===== config.mk =====
export PLATFORM = asap7
export DESIGN_NAME = regset_bus_arbiter_flat
export DESIGN_NICKNAME = d
export VERILOG_FILES = /design/src/rtl/regset_bus_arbiter_if.sv /design/src/rtl/regset_bus_arbiter.sv /design/src/flat_wrapper.sv
export SDC_FILE = /design/constraint.sdc
export NUM_CORES = 1
export LEC_CHECK = 0
export BUFFER_PORTS_ARGS = -buffer_cell BUFx3_ASAP7_75t_R
export CELL_PAD_IN_SITES_DETAIL_PLACEMENT = 2
export CELL_PAD_IN_SITES_GLOBAL_PLACEMENT = 2
export CORE_UTILIZATION = 37
export CORNER = TC
export DETAILED_ROUTE_END_ITERATION = 10
export HOLD_SLACK_MARGIN = 12.0
export PLACE_DENSITY = 0.84
export REMOVE_ABC_BUFFERS = 1
export SETUP_SLACK_MARGIN = 40.0
export SYNTH_ARGS = -nofsm -noshare
export SYNTH_HDL_FRONTEND = slang
export SYNTH_SLANG_ARGS = --single-unit

===== constraint.sdc =====
# times in ps, capacitances in fF
create_clock -name i_clk -period 630 [get_ports i_clk]
set_input_delay 0 -clock i_clk [delete_from_list [all_inputs] [get_ports i_clk]]
set_output_delay 0 -clock i_clk [all_outputs]
set_load 0.5 [all_outputs]

===== src/rtl/regset_bus_arbiter_if.sv =====
// Bus-arbitration bundle between the regset read-port arbiter and its requesters.
// The arbiter side uses the master modport. The requester/regset side uses the slave modport.
interface regset_bus_arbiter_if #(
  parameter int NUM_REQ = 4
);
  localparam int ID_W = $clog2(NUM_REQ);

  logic [NUM_REQ-1:0] i_req;
  logic [NUM_REQ-1:0] i_regSel;
  logic [NUM_REQ-1:0] o_gnt;
  logic [ID_W-1:0]    o_gntId;
  logic               o_busSel;
  logic               o_nBusEn;
  logic               o_busy;

  modport master (
    input  i_req, i_regSel,
    output o_gnt, o_gntId, o_busSel, o_nBusEn, o_busy
  );

  modport slave (
    output i_req, i_regSel,
    input  o_gnt, o_gntId, o_busSel, o_nBusEn, o_busy
  );
endinterface


===== src/rtl/regset_bus_arbiter.sv =====
// Round-robin arbiter for the regset tri-state read bus, with bounded grant tenure.
// Define REGSET_ARB_TURNAROUND_EN to insert one dead bus cycle (TURN) on every owner release.
module regset_bus_arbiter #(
  parameter int NUM_REQ  = 4,
  parameter int MAX_HOLD = 8
) (
  input  logic                 i_clk,
  input  logic                 i_reset,
  regset_bus_arbiter_if.master bus
);
  localparam int          ID_W      = $clog2(NUM_REQ);
  localparam int unsigned NREQ_U    = NUM_REQ;
  localparam logic [7:0]  HOLD_LAST = 8'(MAX_HOLD - 1);

  typedef enum logic [1:0] {IDLE, GRANT, TURN} state_t;

  state_t             state_q, state_d;
  logic [NUM_REQ-1:0] gnt_q, gnt_d;
  logic [ID_W-1:0]    id_q, id_d;
  logic [ID_W-1:0]    rr_q, rr_d;
  logic [7:0]         hold_q, hold_d;

  logic               win_found;
  logic [ID_W-1:0]    win_id;
  logic [ID_W-1:0]    win_next;
  logic               others_req;
  logic               release_gnt;

  // The winner is the first requester at or above rr_q, wrapping around.
  always_comb begin
    int unsigned idx;
    idx       = 0;
    win_found = 1'b0;
    win_id    = '0;
    for (int unsigned k = 0; k < NREQ_U; k++) begin
      idx = (32'(rr_q) + k) % NREQ_U;
      if (!win_found && bus.i_req[ID_W'(idx)]) begin
        win_found = 1'b1;
        win_id    = ID_W'(idx);
      end
    end
    win_next   = (win_id == ID_W'(NUM_REQ - 1)) ? '0 : win_id + 1'b1;
    others_req = |(bus.i_req & ~gnt_q);
  end

  always_comb begin
    state_d     = state_q;
    gnt_d       = gnt_q;
    id_d        = id_q;
    rr_d        = rr_q;
    hold_d      = hold_q;
    release_gnt = 1'b0;
    case (state_q)
      IDLE, TURN: begin
        gnt_d  = '0;
        id_d   = '0;
        hold_d = '0;
        if (win_found) begin
          state_d        = GRANT;
          gnt_d[win_id]  = 1'b1;
          id_d           = win_id;
          rr_d           = win_next;
        end else begin
          state_d = IDLE;
        end
      end
      GRANT: begin
        if (hold_q != HOLD_LAST) hold_d = hold_q + 8'd1;
        release_gnt = !bus.i_req[id_q] || ((hold_q == HOLD_LAST) && others_req);
        if (release_gnt) begin
          gnt_d  = '0;
          id_d   = '0;
          hold_d = '0;
`ifdef REGSET_ARB_TURNAROUND_EN
          state_d = TURN;
`else
          // Direct handover: arbitrate in the release cycle so the bus never goes idle.
          if (win_found) begin
            state_d       = GRANT;
            gnt_d[win_id] = 1'b1;
            id_d          = win_id;
            rr_d          = win_next;
          end else begin
            state_d = IDLE;
          end
`endif
        end
      end
      default: begin
        state_d = IDLE;
        gnt_d   = '0;
        id_d    = '0;
        hold_d  = '0;
      end
    endcase
  end

  always_ff @(posedge i_clk) begin
    if (i_reset) begin
      state_q <= IDLE;
      gnt_q   <= '0;
      id_q    <= '0;
      rr_q    <= '0;
      hold_q  <= '0;
    end else begin
      state_q <= state_d;
      gnt_q   <= gnt_d;
      id_q    <= id_d;
      rr_q    <= rr_d;
      hold_q  <= hold_d;
    end
  end

  assign bus.o_gnt    = gnt_q;
  assign bus.o_gntId  = id_q;
  assign bus.o_busSel = (|gnt_q) ? bus.i_regSel[id_q] : 1'b0;
  assign bus.o_nBusEn = ~(|gnt_q);
  assign bus.o_busy   = (state_q != IDLE);

endmodule

===== src/flat_wrapper.sv =====
// flat-port wrapper written by rule: the top's interface ports become plain ports
module regset_bus_arbiter_flat 
#(
  parameter int NUM_REQ  = 4,
  parameter int MAX_HOLD = 8
)
  (i_clk, i_reset, bus_i_req, bus_i_regSel, bus_o_gnt, bus_o_gntId, bus_o_busSel, bus_o_nBusEn, bus_o_busy);
  regset_bus_arbiter_if #(.NUM_REQ(NUM_REQ)) bus_i ();
  input  logic i_clk;
  input  logic i_reset;
  input wire logic [$bits(bus_i.i_req)-1:0] bus_i_req;
  input wire logic [$bits(bus_i.i_regSel)-1:0] bus_i_regSel;
  output wire logic [$bits(bus_i.o_gnt)-1:0] bus_o_gnt;
  output wire logic [$bits(bus_i.o_gntId)-1:0] bus_o_gntId;
  output wire logic [$bits(bus_i.o_busSel)-1:0] bus_o_busSel;
  output wire logic [$bits(bus_i.o_nBusEn)-1:0] bus_o_nBusEn;
  output wire logic [$bits(bus_i.o_busy)-1:0] bus_o_busy;
  assign bus_i.i_req = bus_i_req;
  assign bus_i.i_regSel = bus_i_regSel;
  assign bus_o_gnt = bus_i.o_gnt;
  assign bus_o_gntId = bus_i.o_gntId;
  assign bus_o_busSel = bus_i.o_busSel;
  assign bus_o_nBusEn = bus_i.o_nBusEn;
  assign bus_o_busy = bus_i.o_busy;
  regset_bus_arbiter #(.NUM_REQ(NUM_REQ), .MAX_HOLD(MAX_HOLD)) u_core (.i_clk(i_clk), .i_reset(i_reset), .bus(bus_i));
endmodule

==> results of run 1 <==
## flip-flops by register name, indices dropped and copies added (netlist names)
signal	count
u_core.hold_q	8
u_core.bus.o_gntId	2
u_core.rr_q	2
u_core.state_q	1
u_core.bus.o_gnt	4
## cell usage after synthesis (all sizes together)
master  count
OA211       3
OAI21       3
OR3         7
NAND2       7
AND2        9
OR2         3
NOR2        8
INV        18
AO22        2
AND3       10
BUF         2
AND4        2
OA22        1
OR4         1
XOR2        1
DFFHQN     17
OA21        9
AOI21       1
AO21        8
XNOR2       1
AO221       2
## power by group through the flow
stage | sequential, mW | combinational, mW | clock [mW]
2_1_floorplan | 0.0412 | 0.0222 | 0
3_3_place_gp | 0.0418 | 0.0306 | 0
3_5_place_dp | 0.0420 | 0.0311 | 0
4_1_cts | 0.0405 | 0.0319 | 0.0227
5_1_grt | 0.0407 | 0.0333 | 0.0236
6_report | 0.0404 | 0.0314 | 0.0225
## layer usage
metal	up-vias	share of wire [%]	track usage (%)
M7	-	0	0
M6	0	0	0
M5	0	3.4	2.47
M4	8	5.7	1.30
M3	37	49	12.5
M2	556	41	12.0
M1	434	-	-
## kinds of logic (layout without fill, tap and decap cells)
| family | Yosys count | in the layout | share of synthesized area [%] |
|---|---|---|---|
| buffers and inverters | 20 | 44 | 8.37 |
| AO/OA/AOI/OAI | 29 | 29 | 22.7 |
| AND/OR/NAND/NOR | 47 | 47 | 31.1 |
| flip-flops | 17 | 17 | 35.6 |
| XOR/XNOR | 2 | 2 | 2.30 |
## final timing paths
check              startpoint               end  slack [ps]
max          u_core.hold_q[0]  u_core.hold_q[2]         331
min              bus_i_req[3]    u_core.rr_q[1]          17
max reg2reg  u_core.hold_q[0]  u_core.hold_q[2]         331
min reg2reg  u_core.hold_q[6]  u_core.hold_q[6]          70
## worst reg2reg max path, delay by kind of cell (launching register included)
family                 cells  stage delay, ps
flip-flops                 1              73
AND/OR/NAND/NOR            4             163
AO/OA/AOI/OAI              1              52
buffers and inverters      1              14
## final cells by class
| cell class | count | area [µm²] | area share, % |
|---|---|---|---|
| Sequential cell | 17 | 4.96 | 28.9 |
| Timing Repair Buffer | 22 | 1.87 | 10.9 |
| Inverter | 18 | 0.816 | 4.76 |
| Clock buffer | 4 | 0.423 | 2.46 |
| Multi-Input combinational cell | 78 | 7.81 | 45.5 |
| Tap cell | 44 | 1.28 | 7.48 |
## repair_timing
| item | in CTS | in global routing |
|---|---|---|
| endpoints found under the hold margin | 16 | 0 |
| setup buffers | 0 | 0 |
| hold buffers | 4 | 0 |
## stage by stage
step | worst slack [ps] | cells | utilization (%) | instance area, µm²
floorplan | 357 | 113 | - | 13.6
global placement | 340 | 175 | 45.4 | 16.4
detailed placement | 331 | 175 | 45.4 | 16.4
CTS | 330 | 183 | 47.3 | 17.2
global route | 321 | 183 | 47.3 | 17.2
finish | 331 | 183 | 47.3 | 17.2
==> flow_summary.json, run 1 <==
{
  "grt_max_degree": 17,
  "swShare_pct": 29.6,
  "cts_resized": 0,
  "power_frac_seq_pct": 42.9,
  "synth_cell_types": 29,
  "setup_viol": 0,
  "hold_depth": 4,
  "drc": 0,
  "via_per_inst": 5.66,
  "ios": 19,
  "antenna_cells": 0,
  "ys_seq_elements": 17,
  "end_kind": "register",
  "layout_min_cycle_time_ps": 299,
  "power_density_nw_per_um2": 5500,
  "critPathLaunchType": "register",
  "path_cells": "OR3x2 > INVx3 > AND3x4 > AO22x2 > NOR2x1 > AND2x2",
  "final_min_period_over_clock_period_pct": 47.5,
  "initial_core_util_pct": 38.5,
  "peakVddDrop_mv": 1.03,
  "core.rowCount": 22,
  "tritoncts": "built",
  "crit_type": "register to register",
  "ys_seq_area_share_pct": 35.6,
  "cts-root-buf": "BUFx2",
  "fillCellCount": 250,
  "io_buffer_count": 18,
  "postRouteAntennaNets": 0,
  "r2r_cells": 6,
  "p_clk_share_pct": 23.8,
  "routedWlPerCell_um": 1.62,
  "final_common_cell": "BUFx3",
  "p_int_mw": 0.0664,
  "synth_top_area_cell": "DFFHQNx1",
  "finalHoldViolations": 0,
  "place.gp.congestion": 0.510,
  "power_switching_mw": 0.0279,
  "rsz0062_at_grt": "no",
  "syn_inst": 115,
  "cp_slowest_cell": "DFFHQNx1",
  "crit_path_max_incr_delay_ps": 73,
  "final_cell_mix": "18 x BUFx3, 17 x INVx1, 17 x DFFHQNx1",
  "critPathBufInv": 1,
  "cts_htree_levels": 1,
  "avgSynthCellArea_um2": 0.121,
  "syn_to_final_growth_pct": 23.1,
  "hold_path_class": "input port to register",
  "relSlewSlack_pct": 77.3,
  "yosysTopAreaCellShare_pct": 35.6,
  "clock_sinks": 17,
  "yosysWarnings": 1,
  "core_um2": 36.2,
  "dieHeight_um": 8.14,
  "die_x_um": 8.14,
  "vias": 1035,
  "drt_iter0_drc": 22,
  "layout-drive-gt1-share_pct": 42.4,
  "grt_pass1_wl_um": 493,
  "clk_pin_slew_ps": 33,
  "synthTopCellsByArea": "DFFHQNx1 36%, OA21x2 6.6%, AND2x2 5.6%, AND3x1 5.6%, INVx1 5.3%",
  "cp.arrival_ps": 347,
  "slew_violations": 0,
  "wl_um": 297,
  "mappedNetlistArea_um2": 13.9,
  "power_leakage_nw": 15.2,
  "required_ps": 678,
  "dr.pass1.iters": 2,
  "grt_overflow_total": 0,
  "m3_length_um": 147,
  "hpwl_um": 232,
  "fmax_ghz": 3.34,
  "outcome": "finished clean",
  "fin_worst_skew_ps": 4.16,
  "drv_cap": 0,
  "finalPower_mw": 0.0943,
  "numCtsBuffers": 3,
  "grtUsageTotal_pct": 5.85,
  "cp.depth": 6,
  "wl_m2_um": 122,
  "tightestPinTransition_ps": 72.7,
  "final_nets": 150,
  "crit_family": "simple AND/OR/NAND/NOR gates",
  "clock_latency_ps": 46,
  "hold_slack_ps": 16.7,
  "dieArea_um2": 66.2,
  "grt_pass1_vias": 1102,
  "worstPathMaxFanout": 16,
  "clock_path_buffers": 2,
  "wl_m4_um": 17,
  "finalSetupTns_ps": 0,
  "pwr-share-comb_pct": 33.3
}
(Power assumes the default switching activity.)
==> run 2: changes to the inputs <==
--- a/config.mk
+++ b/config.mk
@@ -8,11 +8,11 @@
 export BUFFER_PORTS_ARGS = -buffer_cell BUFx3_ASAP7_75t_R
 export CELL_PAD_IN_SITES_DETAIL_PLACEMENT = 2
 export CELL_PAD_IN_SITES_GLOBAL_PLACEMENT = 2
-export CORE_UTILIZATION = 37
+export CORE_UTILIZATION = 35
 export CORNER = TC
 export DETAILED_ROUTE_END_ITERATION = 10
 export HOLD_SLACK_MARGIN = 12.0
-export PLACE_DENSITY = 0.84
+export PLACE_DENSITY = 0.8
 export REMOVE_ABC_BUFFERS = 1
 export SETUP_SLACK_MARGIN = 40.0
 export SYNTH_ARGS = -nofsm -noshare
==> constraint.sdc (replaced) <==
# times in ps, capacitances in fF
create_clock -name i_clk -period 305 [get_ports i_clk]
set_input_delay 0 -clock i_clk [delete_from_list [all_inputs] [get_ports i_clk]]
set_output_delay 0 -clock i_clk [all_outputs]
set_load 0.5 [all_outputs]
==> run 2 against run 1 <==
- first-iteration DRC count decreased by 50%
- flip-flop and latch count unchanged
- power increased by 100%
- critical path depth increased by 2
- critical endpoint is now u_core.bus.o_gnt[1]
- sequential share of layout area decreased by 1.2 points
- non-clock buffer count increased by 7
- die area increased by 4.3%
- highest routed layer unchanged
- sequential power increased by 100%
- global-route usage increased by 0.31 points
- setup slack got worse by 290 ps
- count of clock-buffer cells in the layout unchanged
==> flow_summary.json, run 2 (synthesis results as in run 1) <==
{
  "wl_m4_um": 16,
  "vias": 1122,
  "cts_htree_levels": 1,
  "dieArea_um2": 69.1,
  "relSlewSlack_pct": 82.1,
  "via_per_inst": 5.81,
  "wl_um": 323,
  "dieHeight_um": 8.31,
  "drv_cap": 0,
  "required_ps": 338,
  "grt_overflow_total": 0,
  "clock_sinks": 17,
  "power_density_nw_per_um2": 10600,
  "peakVddDrop_mv": 2.59,
  "final_util_pct": 46.0,
  "core_um2": 38.9,
  "fillCellCount": 283,
  "fin_worst_skew_ps": 4.28,
  "place.gp.congestion": 0.505,
  "final_common_cell": "BUFx3",
  "tightestPinTransition_ps": 57.2,
  "syn_to_final_growth_pct": 28.5,
  "routedWlPerCell_um": 1.67,
  "hpwl_um": 238,
  "critPathBufInv": 2,
  "clock_path_buffers": 2,
  "cp.arrival_ps": 296,
  "critPathLaunchType": "register",
  "largest_reg_flops": 8,
  "m3_length_um": 163,
  "cp_slowest_cell": "DFFHQNx1",
  "layout_min_cycle_time_ps": 263,
  "crit_type": "register to register",
  "worstPathMaxFanout": 8,
  "ios": 19,
  "finalSetupTns_ps": 0,
  "slew_violations": 0,
  "die_x_um": 8.31,
  "rsz0062_at_grt": "yes",
  "grt_pass1_wl_um": 532,
  "cts-root-buf": "BUFx2",
  "drt_iter0_drc": 11,
  "core.rowCount": 23,
  "clock_latency_ps": 45,
  "grt_pass1_vias": 1170,
  "final_cell_mix": "25 x BUFx3, 17 x INVx1, 17 x DFFHQNx1",
  "io_buffer_count": 18,
  "dr.pass1.iters": 4,
  "layout-drive-gt1-share_pct": 46.3,
  "largest-register": "u_core.hold_q",
  "final_min_period_over_clock_period_pct": 86.1,
  "wl_m2_um": 133,
  "antenna_cells": 0,
  "pre_cts_ws_ps": 21.2,
  "end_kind": "register",
  "outcome": "finished clean",
  "hold_path_class": "input port to register",
  "grt_max_degree": 10,
  "numCtsBuffers": 3,
  "finalHoldViolations": 0,
  "final_nets": 158,
  "setup_viol": 0,
  "tritoncts": "built",
  "crit_path_max_incr_delay_ps": 63,
  "fin_ws_ps": 42.4,
  "path_cells": "BUFx3 > NAND2x1 > OA21x2 > OR3x1 > AO22x2 > BUFx3 > NOR2x1 > OA21x2",
  "postRouteAntennaNets": 0,
  "power_leakage_nw": 16.2,
  "highest_layer": "M5",
  "fmax_ghz": 3.81,
  "drc": 0,
  "regArea_um2": 4.96,
  "initial_core_util_pct": 35.8,
  "grtUsageTotal_pct": 6.16,
  "crit_family": "compound AO/OA/AOI/OAI gates",
  "multiInputGateArea_um2": 8.02,
  "clk_pin_slew_ps": 32
}
-- run 2: layout make-up --
cell class	count	share of cell area [%]
clock buffer	4	1.63
multi-input combinational	79	44.8
inverter	18	4.56
sequential	17	27.7
timing repair buffer	29	13.8
tap	46	7.49
-- run 2: final timing paths --
check | startpoint | endpoint | slack [ps] | depth (start not counted)
min | bus_i_req[3] | u_core.rr_q[1] | 17 | 4
min reg2reg | u_core.hold_q[6] | u_core.hold_q[6] | 68 | 2
max | u_core.bus.o_gntId[0] | u_core.bus.o_gnt[1] | 42 | 8
max reg2reg | u_core.bus.o_gntId[0] | u_core.bus.o_gnt[1] | 42 | 8
-- run 2: per-layer routing --
layer  GRT usage (%)  vias up
M6                 0        0
M2              13.6      615
M3              13.0       43
M1                 -      453
M5              2.31        0
M4             0.854       11
M7                 0        -
-- run 2: per-stage QoR --
step | hold slack, ps | cells | instance area [µm²] | total power, mW
6_report | 16.9 | 193 | 17.9 | 0.190
4_1_cts | 16.4 | 193 | 17.9 | 0.191
3_3_place_gp | 14.4 | 180 | 16.8 | 0.151
2_1_floorplan | -5.29 | 113 | 13.6 | 0.131
5_1_grt | 17.1 | 193 | 17.9 | 0.197
3_5_place_dp | 15.1 | 180 | 16.8 | 0.153
-- run 2: what timing repair did --
action,in CTS,in global routing
setup buffers,4,0
pin swaps,0,4
resized for setup,1,1
endpoints found under the setup margin,16,9
cloned,1,0
endpoints found under the hold margin,16,0
hold buffers,4,0
-- run 2: power by group --
group	switching (mW)	total [mW]	internal, mW
clock network	0.0208	0.0342	0.0134
registers	0.00637	0.0821	0.0757
logic	0.0312	0.0735	0.0423
total	0.0584	0.190	0.131
-- run 2: tightest hold or removal path: cells and delay by family --
kind | cells | cell delay [ps]
buffers and inverters | 1 | 15
AOI/OAI and AO/OA | 1 | 29
and+or+nand+nor | 2 | 34
